<file path="src/rtl/sync_chk_pkg.sv">
// -----------------------------------------------------------------------------
// sync_chk_pkg
//
// Shared definitions for the synchronizer sequence checker:
//   - chk_state_e : checker FSM states (IDLE = waiting for a seed word,
//                   TRACK = locked onto the incrementing pattern)
//   - out_sel_e   : encodings of the out_sel pin, selecting which statistic
//                   is driven onto result_out
//   - DEF_N / DEF_CW / RES_W : default data width, default counter width and
//                   the fixed width of the result pins
// -----------------------------------------------------------------------------
package sync_chk_pkg;

    localparam int DEF_N  = 8;   // data word width
    localparam int DEF_CW = 8;   // statistics counter width
    localparam int RES_W  = 8;   // result_out pin width (fixed)

    typedef enum logic [0:0] {
        IDLE  = 1'b0,
        TRACK = 1'b1
    } chk_state_e;

    typedef enum logic [1:0] {
        SEL_GOOD   = 2'd0,
        SEL_ERR    = 2'd1,
        SEL_GLITCH = 2'd2,
        SEL_LAST   = 2'd3
    } out_sel_e;

endpackage : sync_chk_pkg

</file>
<file path="src/rtl/sat_counter.sv">
// -----------------------------------------------------------------------------
// sat_counter
//
// Saturating up-counter used for each checker statistic. It counts one per
// enabled cycle with inc high and sticks at all-ones instead of wrapping.
//
// Ports:
//   clk    in   1   clock
//   rst_n  in   1   synchronous active-low reset (count -> 0)
//   ena    in   1   enable; low holds the count
//   clr    in   1   synchronous clear (count -> 0), wins over ena
//   inc    in   1   increment request for this cycle
//   count  out  CW  current count
// -----------------------------------------------------------------------------
module sat_counter
    import sync_chk_pkg::*;
#(
    parameter int CW = DEF_CW
) (
    input  logic          clk,
    input  logic          rst_n,
    input  logic          ena,
    input  logic          clr,
    input  logic          inc,
    output logic [CW-1:0] count
);

    localparam logic [CW-1:0] CNT_MAX = '1;

    always_ff @(posedge clk) begin
        if (!rst_n) begin
            count <= '0;
        end else if (clr) begin
            // clr beats ena so a frozen checker can still be cleared
            count <= '0;
        end else if (ena && inc && (count != CNT_MAX)) begin
            count <= count + CW'(1);
        end
    end

endmodule : sat_counter

</file>
<file path="config.mk">
export PLATFORM = asap7
export DESIGN_NAME = sat_counter
export DESIGN_NICKNAME = d
export VERILOG_FILES = /design/src/rtl/sync_chk_pkg.sv /design/src/rtl/sat_counter.sv
export SDC_FILE = /design/constraint.sdc
export NUM_CORES = 1
export LEC_CHECK = 0
export ABC_AREA = 1
export CORE_AREA = 2 2 6.1 6.3
export CORNER = BC
export CTS_CLUSTER_SIZE = 14
export DETAILED_ROUTE_END_ITERATION = 10
export DIE_AREA = 0 0 8.1 8.3
export DONT_BUFFER_PORTS = 1
export SYNTH_ARGS = -nofsm -noshare
export SYNTH_HDL_FRONTEND = slang
export SYNTH_SLANG_ARGS = --single-unit
export TNS_END_PERCENT = 20
</file>
<file path="constraint.sdc">
# times in ps, capacitances in fF
create_clock -name clk -period 290 [get_ports clk]
set_input_delay 43.5 -clock clk [delete_from_list [all_inputs] [get_ports clk]]
set_output_delay 43.5 -clock clk [all_outputs]
set_load 5 [all_outputs]
</file>
=== Yosys cells after proc, flatten, opt, wreduce, memory -nomap -nowiden ===
Cells that the tools add are included.

* Output and inout bits: 8
* Bits of input ports: 5
* Word-level logic and storage cells: 7
* Flip-flop bits (word level): 8

* Add/sub/neg operators: 1
* Reductions and logical operators: 3
* Bitwise logic cells: 1
* Equality and inequality tests: 1

{| class="wikitable"
|+ Operators by type and width
! operator !! count
|-
| $add 8x1->8 const B || 1
|-
| $ne 8x8->1 const B || 1
|-
| $logic_and 1x1->1 || 2
|-
| $reduce_or 2->1 || 1
|-
| $not 1->1 || 1
|}

=== Logic depth before layout (Yosys ltp) ===
Gate-level depths: netlist (run 1).

* Depth after elaboration: 2
* Mapped depth: 6
* Depth with buffers taken out: 6

=== Worst setup path before layout (run 1) ===
No wires, ideal clock.

* Kind: register -> register
* Start: register count[0]
* End: register count[5]
* Path slack: 140.7 ps
* Arrival time: 133.9 ps
* Cell stages (with the launch flop): 7
* Buffers on the path: 0
* Period minus slack after synthesis: 149.3 ps
* Setup time: 15.4 ps
* Required time: 274.6 ps
* Cells stage by stage: DFFHQNx1 NOR2x2 NAND2x2 NOR2x2 NAND2x2 NOR2x1 NOR2x2

* Longest elaborated chain between the ends: 2
* Elaborated cells on any way between the ends: 3
* Classes of those cells: add/sub: 1; eq/ne: 1; reduce/logical: 1

{| class="wikitable"
|+ RTL lines
! what !! RTL line !! RTL
|-
| start: declaration || sat_counter.sv:25 || <nowiki>output logic [CW-1:0] count</nowiki>
|-
| start signal: assignment || sat_counter.sv:37 || <nowiki>count <= count + CW'(1);</nowiki>
|-
| parallel branches: the longest is 2 deep, another holds $add 8x1->8 || -- ||
|}

Several ways; the timed one is not identified.
A chain may end at the register's enable or synchronous reset.

=== Worst setup path in the final report (run 1) ===
* Start: register count[0]
* End: output count[0]

No word-level cell between the ends.

==> results of run 1 <==
worst max path at each step:
| stage | to | slack (ps) | cells past startpoint |
|---|---|---|---|
| 2_1_floorplan | count[5]$_SDFFE_PP0P_ | 141 | 6 |
| 3_3_place_gp | count[5]$_SDFFE_PP0P_ | 136 | 6 |
| 3_5_place_dp | count[5]$_SDFFE_PP0P_ | 134 | 6 |
| 4_1_cts | count[0] | 135 | 1 |
| 5_1_grt | count[0] | 131 | 1 |
| 6_report | count[0] | 136 | 1 |
where the power goes:
part | internal [W] | switching (W) | total, W
logic | 0.00000154 | 0.00000430 | 0.00000585
registers | 0.0000420 | 0.000000409 | 0.0000424
clock network | 0.0000139 | 0.0000143 | 0.0000282
total | 0.0000574 | 0.0000190 | 0.0000764
per-stage QoR:
stage / hold slack (ps) / area [um^2] / util / instances
global placement: 41.20 / 8.573 / 0.5297 / 93
finish: 36.95 / 8.792 / 0.5432 / 96
CTS: 36.51 / 8.792 / 0.5432 / 96
floorplan: 38.91 / 7.698 / - / 63
detailed placement: 41.87 / 8.573 / 0.5297 / 93
global route: 37.52 / 8.792 / 0.5432 / 96
layout make-up:
| type | instances | area (um^2) | area share |
|---|---|---|---|
| clock buffer | 3 | 0.2187 | 0.02488 |
| sequential | 8 | 2.333 | 0.2653 |
| inverter | 12 | 0.5540 | 0.06302 |
| multi-input combinational | 43 | 4.811 | 0.5473 |
| tap | 30 | 0.8748 | 0.09950 |
cell families (layout without fill, tap and decap cells):
family	Yosys count	in the layout
buffers and inverters	12	15
XOR/XNOR	3	3
flip-flops	8	8
AND/OR/NAND/NOR	30	30
AO/OA/AOI/OAI	10	10
per-layer routing:
| metal | track usage | vias to the layer above | share of wire |
|---|---|---|---|
| M1 | - | 195 | - |
| M2 | 0.04100 | 250 | 0.35 |
| M3 | 0.05107 | 24 | 0.46 |
| M4 | 0.01860 | 11 | 0.10 |
| M5 | 0.01742 | 0 | 0.073 |
| M6 | 0 | 0 | 0 |
| M7 | 0 | - | 0 |
cell usage in the layout (no fill, tap or decap), types with 3 or more instances in the layout:
| cell | instances |
|---|---|
| BUFx2 | 3 |
| INVx1 | 10 |
| NAND2x1 | 11 |
| OAI21x1 | 4 |
| AOI21x1 | 5 |
| NOR2x1 | 8 |
| NAND2x2 | 3 |
| NOR2x2 | 4 |
| XOR2x2 | 3 |
| DFFHQNx1 | 8 |
==> results_dict.tcl, run 1 <==
set metrics [dict create \
    totalWireLength_um 124 \
    fillers 100 \
    synth_fp_nets 68 \
    rr_endpoint "count[5]$_SDFFE_PP0P_" \
    grt_use_total 0.02590 \
    layout_setup_ws_ps 136.1 \
    cp-start-kind "flip-flop" \
    holdBufCountCts 0 \
    ys_seq_area_frac 0.3030 \
    yosys_warnings 1 \
    numCtsBuffers 3 \
    setup_violations 0 \
    netlist_area_um2 7.698 \
    maxCapViolations 0 \
    crit_buf_inv 1 \
    synth_common_cells "NAND2x1, INVx1, DFFHQNx1, NOR2x1, AOI21x1" \
    power.density_nw_per_um2 8688 \
    via_per_inst 5.000 \
    clk_pin_slew_ps 11 \
    clock_sinks 8 \
    hold_viol 0 \
    drive_above_1_share 0.2727 \
    clockBufferDepth 2 \
    ctsResizeCount 0 \
    synth.area.top_cells "DFFHQNx1, NAND2x1, NOR2x1" \
    synth_flop_cell "DFFHQNx1" \
    tns_ps 0 \
    relSlewSlack 0.8445 \
    wl_m3_um 57 \
    crit_chain "INVx1" \
    dp_hpwl_um 106.4 \
    fmax_mhz 6499 \
    numPortBuffers 0 \
    diodes 0 \
    synth_most_common_cell "NAND2x1" \
    critPathCaptureType "primary output" \
    hold_class "input pin to flip-flop" \
    worst_skew_pair.late_latency_ps 28 \
    tritoncts "done" \
    drv_slew 0 \
    root_buffer "BUFx2" \
    final_nets 73 \
    synth_xor_area_frac 0.06250 \
    worst-r2r-setup-slack_ps 140 \
    cp.required_ps 247 \
    syn_inst 63 \
    regMostFlops "count" \
    overflow 0 \
    dieWidth_um 8.100 \
    rsz0062_at_grt "false" \
    critPathSlowestCell "DFFHQNx1" \
    reg2regPathDepth 6 \
    worstHoldStart "clr" \
    gp_congestion 0.5099 \
    row_count 15 \
    m2_length_um 43 \
    pre_cts_ws_ps 134.1 \
    grt_pass1_vias 488 \
    max_stage_delay_ps 51 \
    p_total_w 0.00007638 \
    grt_max_degree 7 \
    status "complete, no violations" \
    drc_errors 0 \
    synthDistinctLibCells 13 \
    grt_pass1_wl_um 206 \
    timing.rr.start "count[0]$_SDFFE_PP0P_" \
    route.m4.wl_um 13 \
    die_h_um 8.300 \
    fin_crit_sh 0.5306 \
    crit_family "flip-flops" \
    worstSetupPathType "flip-flop to primary output" \
    hold_depth 3 \
    initialDrtViolationCount 0 \
    p_leak_nw 4.634 \
    avgRoutedWirePerCell_um 1.292 \
    dieArea_um2 67.23 \
    synthSimpleGateAreaFrac 0.4129 \
    synth.avg_cell_area_um2 0.1222 \
    yosysTopAreaCell "DFFHQNx1" \
    worst_slew_pin_slew_ps 49.78 \
    htree_levels 1 \
    ios 13 \
    first_pass_iters 1 \
    biggestRegsByFlops "count: 8 flops" \
    synth_compound_gate_area_share 0.1496 \
    initial_utilization 0.4757 \
    startpoint "count[0]$_SDFFE_PP0P_" \
    synth.top_cell.area_share 0.3030 \
    ys_async_sr_fraction 0 \
    arrival_ps 110 \
    skew_ps 1.107 \
    cp_max_fo 4 \
    postCtsSetupBuffers 0 \
    vias 480 \
    area_growth_pct 14.21 \
    hold_end "count[0]$_SDFFE_PP0P_" \
    core-area_um2 16.18 \
    ys_ff_latch 8 \
    period_needed_ps 153.9 \
    peakVddDrop_uv 2378 \
    synth_fa_ha_area_frac 0 \
    synth_comb_area_leader "simple AND/OR/NAND/NOR gates" \
    postRouteAntennaNets 0 \
    largest_reg_flops 8 \
]
(Power assumes the default switching activity.)
==> inputs of run 2 (changes only) <==
--- a/config.mk
+++ b/config.mk
@@ -12,6 +12,7 @@
 export DETAILED_ROUTE_END_ITERATION = 10
 export DIE_AREA = 0 0 8.1 8.3
 export DONT_BUFFER_PORTS = 1
+export PLACE_DENSITY = 0.67
 export SYNTH_ARGS = -nofsm -noshare
 export SYNTH_HDL_FRONTEND = slang
 export SYNTH_SLANG_ARGS = --single-unit
==> constraint.sdc (replaced) <==
# times in ps, capacitances in fF
create_clock -name clk -period 140 [get_ports clk]
set_input_delay 21 -clock clk [delete_from_list [all_inputs] [get_ports clk]]
set_output_delay 21 -clock clk [all_outputs]
set_load 5 [all_outputs]
==> results_dict.tcl, run 2 (synthesis results as in run 1) <==
set metrics [dict create \
    regMostFlops "count" \
    worst_skew_pair.late_latency_ps 29 \
    skew_ps 2.188 \
    biggestRegsByFlops "count: 8 flops" \
    gp_congestion 0.4982 \
    route.m4.wl_um 15 \
    rsz0062_at_grt "true" \
    numPortBuffers 0 \
    post_layout_nonfiller_instances 116 \
    cp-start-kind "flip-flop" \
    maxCapViolations 0 \
    fmax_mhz 7281 \
    drv_slew 0 \
    die_h_um 8.300 \
    setup_violations 0 \
    drive_above_1_share 0.4884 \
    hold_viol 0 \
    diodes 0 \
    clockBufferDepth 2 \
    initial_utilization 0.4757 \
    grt_pass1_vias 553 \
    cp_max_fo 2 \
    overflow 0 \
    relSlewSlack 0.8559 \
    holdBufCountCts 0 \
    arrival_ps 116 \
    worst_slew_pin_slew_ps 46.12 \
    first_pass_iters 1 \
    hold_ws_ps 13.25 \
    power.density_nw_per_um2 16210 \
    p_leak_nw 7.671 \
    htree_levels 1 \
    status "complete, no violations" \
    numCtsBuffers 3 \
    final_common_cell "BUFx3" \
    final_cell_area_um2 10.77 \
    dp.cells 109 \
    largest_reg_flops 8 \
    clock_sinks 8 \
    row_count 15 \
    hold_class "input pin to flip-flop" \
    dieArea_um2 67.23 \
    area_growth_pct 39.97 \
    hold_depth 3 \
    fin_crit_sh 0.9810 \
    m2_length_um 61 \
    initialDrtViolationCount 0 \
    grt_use_total 0.02736 \
    vias 563 \
    worstSetupPathType "flip-flop to primary output" \
    ios 13 \
    postRouteAntennaNets 0 \
    via_per_inst 4.853 \
    place_area_um2 10.00 \
    drc_errors 0 \
    totalWireLength_um 139 \
    period_needed_ps 137.3 \
    grt_pass1_wl_um 238 \
    root_buffer "BUFx2" \
    final_nets 92 \
    grt_max_degree 7 \
    core-area_um2 16.18 \
    critPathCaptureType "primary output" \
    final_cell_mix "BUFx3, NAND2x1, NOR2x1" \
    avgRoutedWirePerCell_um 1.198 \
    dp_hpwl_um 108.6 \
    cp.required_ps 119 \
    peakVddDrop_uv 4056 \
    reg2regPathDepth 5 \
    tritoncts "done" \
    dieWidth_um 8.100 \
    clk_pin_slew_ps 14 \
    fillers 86 \
    wl_m3_um 57 \
]
-- run 2: cell types whose count changed in the layout (fill, tap and decap cells not counted) --
cell / delta
INVx2: +2
BUFx2: +1
INVx3: +1
DFFHQNx2: +1
BUFx3: +16
BUFx6f: +3
INVx1: -3
DFFHQNx1: -1
-- run 2: path summary, 6_finish.rpt --
path                                            start                    end  slack (ps)
worst min-delay path                              clr  count[0]$_SDFFE_PP0P_          13
worst min register to register  count[7]$_SDFFE_PP0P_  count[6]$_SDFFE_PP0P_          49
worst max-delay path            count[1]$_SDFFE_PP0P_               count[1]           3
worst max register to register  count[1]$_SDFFE_PP0P_  count[7]$_SDFFE_PP0P_           3
-- run 2: layout make-up --
type	count	area (um^2)	area share
Timing Repair Buffer	19	1.837	0.1705
Tap cell	30	0.8748	0.08119
Clock buffer	4	0.2916	0.02706
Sequential cell	8	2.347	0.2179
Inverter	12	0.6124	0.05683
Multi-Input combinational cell	43	4.811	0.4466
-- run 2: worst max-delay path, stage by stage, from the launching register on --
cell      delay (ps)
DFFHQNx1          45
BUFx3             20
INVx3              7
BUFx6f            13
-- run 2: metal layers --
layer  global-route usage  vias up  share of wire
M4                0.02100       10           0.11
M6                      0        0              0
M2                0.05913      286           0.44
M3                0.04550       33           0.41
M5               0.009334        0          0.029
M7                      0        -              0
M1                      -      234              -
-- run 2: report_power, final --
group / switching (W) / internal (W)
logic: 0.0000100 / 0.00000566
registers: 0.000000588 / 0.0000869
clock network: 0.0000337 / 0.0000378
total: 0.0000444 / 0.000130
-- run 2: through the flow --
| step | setup slack (ps) | utilization | TNS, ps | power [W] |
|---|---|---|---|---|
| after detailed placement | 2.725 | 0.6180 | 0 | 0.0001040 |
| after CTS | 2.281 | 0.6523 | 0 | 0.0001737 |
| after floorplan | -1.686 | - | -2.960 | 0.0001017 |
| final | 2.655 | 0.6658 | 0 | 0.0001747 |
| after global routing | -2.343 | 0.6658 | -2.967 | 0.0001794 |
| after global placement | 3.205 | 0.6180 | 0 | 0.0001040 |
-- run 2: repair_timing --
action                     in CTS  in global routing
pin swaps                       0                  1
cloned                          0                  0
setup buffers                   2                  1
setup endpoints to repair       2                  5
gates resized for setup         3                  5
==> inputs of run 3 (changes only) <==
--- a/config.mk
+++ b/config.mk
@@ -5,14 +5,13 @@
 export SDC_FILE = /design/constraint.sdc
 export NUM_CORES = 1
 export LEC_CHECK = 0
-export ABC_AREA = 1
 export CORE_AREA = 2 2 6.1 6.3
 export CORNER = BC
 export CTS_CLUSTER_SIZE = 14
 export DETAILED_ROUTE_END_ITERATION = 10
 export DIE_AREA = 0 0 8.1 8.3
 export DONT_BUFFER_PORTS = 1
-export PLACE_DENSITY = 0.67
+export SLEW_MARGIN = 25
 export SYNTH_ARGS = -nofsm -noshare
 export SYNTH_HDL_FRONTEND = slang
 export SYNTH_SLANG_ARGS = --single-unit
==> constraint.sdc (replaced) <==
# times in ps, capacitances in fF
create_clock -name clk -period 130 [get_ports clk]
set_input_delay 19.5 -clock clk [delete_from_list [all_inputs] [get_ports clk]]
set_output_delay 19.5 -clock clk [all_outputs]
set_load 5 [all_outputs]
==> results_dict.tcl, run 3 <==
set metrics [dict create \
    status "complete, but fails checks" \
    violations "setup timing" \
    fillers 93 \
    grtUsagem4 0.02040 \
    use_m2 0.04614 \
    drc_errors 0 \
    totalWireLength_um 128 \
    dieArea_um2 67.23 \
    vias 483 \
    postCtsSetupBuffers 0 \
    maxCapViolations 0 \
    period_needed_ps 133.7 \
    p_clk_frac 0.370 \
    final_nets 69 \
    clock_sinks 8 \
    grt_pass1_vias 464 \
    largest_reg_flops 8 \
    synth_fp_nets 52 \
    rr_endpoint "count[6]$_SDFFE_PP0P_" \
    drv_slew 0 \
    core-area_um2 16.18 \
    drive_above_1_share 0.5000 \
    worst_skew_pair.late_latency_ps 28 \
    numPortBuffers 0 \
    fmax_mhz 7478 \
    fin_util 0.5261 \
    switching_power_w 0.00003842 \
    synth.area.top_cells "DFFHQNx1, AOI211x1, OA211x2" \
    diodes 0 \
    combPwrFrac 0.069 \
    clk_pin_slew_ps 12 \
    worstSetupPathType "flip-flop to flip-flop" \
    synthDistinctLibCells 19 \
    critPathCaptureType "flip-flop" \
    p_sw_frac 0.2296 \
    p_leak_nw 5.675 \
    hold_class "input pin to flip-flop" \
    startpoint "count[0]$_SDFFE_PP0P_" \
    grt_max_degree 8 \
    synth_most_common_cell "INVx1" \
    route.m4.wl_um 20 \
    via_per_inst 5.250 \
    rsz0062_at_grt "true" \
    gp_congestion 0.4885 \
    setup_violations 4 \
    clockBufferDepth 2 \
    dieWidth_um 8.100 \
    hold_viol 0 \
    ys_ff_latch 8 \
    ys_async_sr_fraction 0 \
    worst_slew_pin_slew_ps 44.43 \
    critPathCapture "count[6]$_SDFFE_PP0P_" \
    regMostFlops "count" \
    ys_seq_area_frac 0.3791 \
    m2_length_um 46 \
    final_common_cell "BUFx3" \
    cp-start-kind "flip-flop" \
    dp_hpwl_um 112.2 \
    die_h_um 8.300 \
    synth.top_cell.area_share 0.3791 \
    htree_levels 1 \
    initial_utilization 0.3802 \
    arrival_ps 160 \
    syn_inst 47 \
    initialDrtViolationCount 12 \
    critPathSlowestCell "DFFHQNx1" \
    layout_setup_ws_ps -3.728 \
    holdBufCountCts 0 \
    worst-r2r-setup-slack_ps -4 \
    skew_ps 1.511 \
    numCtsBuffers 3 \
    fin_crit_sh 1.029 \
    grt_pass1_wl_um 206 \
    area_growth_pct 38.38 \
    reg2regPathDepth 3 \
    first_pass_iters 2 \
    netlist_area_um2 6.153 \
    grt_use_total 0.02485 \
    synth.avg_cell_area_um2 0.1309 \
    postRouteAntennaNets 0 \
    grt-busiest-layer "M2" \
    crit_chain "OR4x2 > OR5x1 > OA211x2" \
    grtUsagem3 0.03993 \
    yosysTopAreaCell "DFFHQNx1" \
    row_count 15 \
    final_cell_mix "BUFx3, DFFHQNx1, INVx1" \
    relSlewSlack 0.8612 \
    power.density_nw_per_um2 19660 \
    yosys_warnings 1 \
    cp.required_ps 156 \
    peakVddDrop_uv 3244 \
    tns_ps -11.34 \
    overflow 0 \
    avgRoutedWirePerCell_um 1.391 \
    cp_max_fo 3 \
    tritoncts "done" \
    internal_power_w 0.0001289 \
    synth_common_cells "INVx1, DFFHQNx1, OA211x2" \
    synth_flop_cell "DFFHQNx1" \
    ios 13 \
    wl_m3_um 53 \
    max_stage_delay_ps 38 \
    root_buffer "BUFx2" \
    hold_ws_ps 3.014 \
    timing.rr.start "count[0]$_SDFFE_PP0P_" \
    biggestRegsByFlops "count: 8 flops" \
    p_seq_frac 0.561 \
]
[run 3: cell types whose count changed after synthesis, moves of 3 or more]
cell,change
AOI21x1,-4
NOR2x2,-4
XOR2x2,-3
NOR2x1,-5
OAI21x1,-4
OA211x2,+4
NAND2x1,-8
AOI211x1,+3
[run 3: layout make-up]
class / count / area [um^2] / share of cell area
clock buffer: 3 / 0.2187 / 0.02568
inverter: 9 / 0.4666 / 0.05479
sequential: 8 / 2.333 / 0.2740
tap: 30 / 0.8748 / 0.1027
multi-input combinational: 30 / 3.426 / 0.4024
timing repair buffer: 12 / 1.196 / 0.1404
[run 3: cells by family after synthesis]
family                 after synthesis  synth area share
AOI/OAI and AO/OA                   11            0.2441
DFF                                  8            0.3791
buffers and inverters                9           0.06398
and+or+nand+nor                     19            0.3128
[run 3: power groups by stage]
stage / combinational [W] / sequential (W) / clock [W]
after floorplan: 0.00000799 / 0.0000972 / 0
after global routing: 0.0000122 / 0.0000939 / 0.0000658
after global placement: 0.0000108 / 0.0000967 / 0
after detailed placement: 0.0000109 / 0.0000968 / 0
after CTS: 0.0000110 / 0.0000940 / 0.0000624
final: 0.0000115 / 0.0000939 / 0.0000619
[run 3: worst max-delay path, delay by kind of cell (launching register included)]
family	cells	cell delay (ps)
flip-flops	1	38
AND/OR/NAND/NOR	2	68
AO/OA/AOI/OAI	1	26
[run 3: what timing repair did]
item | 4_1_cts | 5_1_grt
endpoints found under the hold margin | 0 | 0
endpoints found under the setup margin | 5 | 9
gates resized for setup | 2 | 7
pin swaps | 3 | 0
[run 3: worst min path at each step]
stage                     startpoint                     to  slack, ps  cells after the start
final                          rst_n  count[7]$_SDFFE_PP0P_          3                      2
after global routing           rst_n  count[7]$_SDFFE_PP0P_          3                      2
after CTS                      rst_n  count[7]$_SDFFE_PP0P_          4                      2
after detailed placement       rst_n  count[7]$_SDFFE_PP0P_         34                      2
after global placement         rst_n  count[7]$_SDFFE_PP0P_         33                      2
after floorplan                rst_n  count[7]$_SDFFE_PP0P_         30                      2
[run 3: routing by layer]
layer / share of wire / vias to the layer above
M6: 0 / 0
M5: 0.055 / 0
M4: 0.16 / 7
M3: 0.41 / 28
M7: 0 / -
M1: - / 197
M2: 0.36 / 251
[run 3: per-stage QoR]
step	cell area (um^2)	std cells	worst slack (ps)	power, W
2_1_floorplan	6.153	47	-24.75	0.0001052
5_1_grt	8.515	92	-8.047	0.0001718
4_1_cts	8.369	92	-4.782	0.0001674
3_3_place_gp	8.077	89	-8.209	0.0001075
3_5_place_dp	8.077	89	-8.776	0.0001076
6_report	8.515	92	-3.728	0.0001674
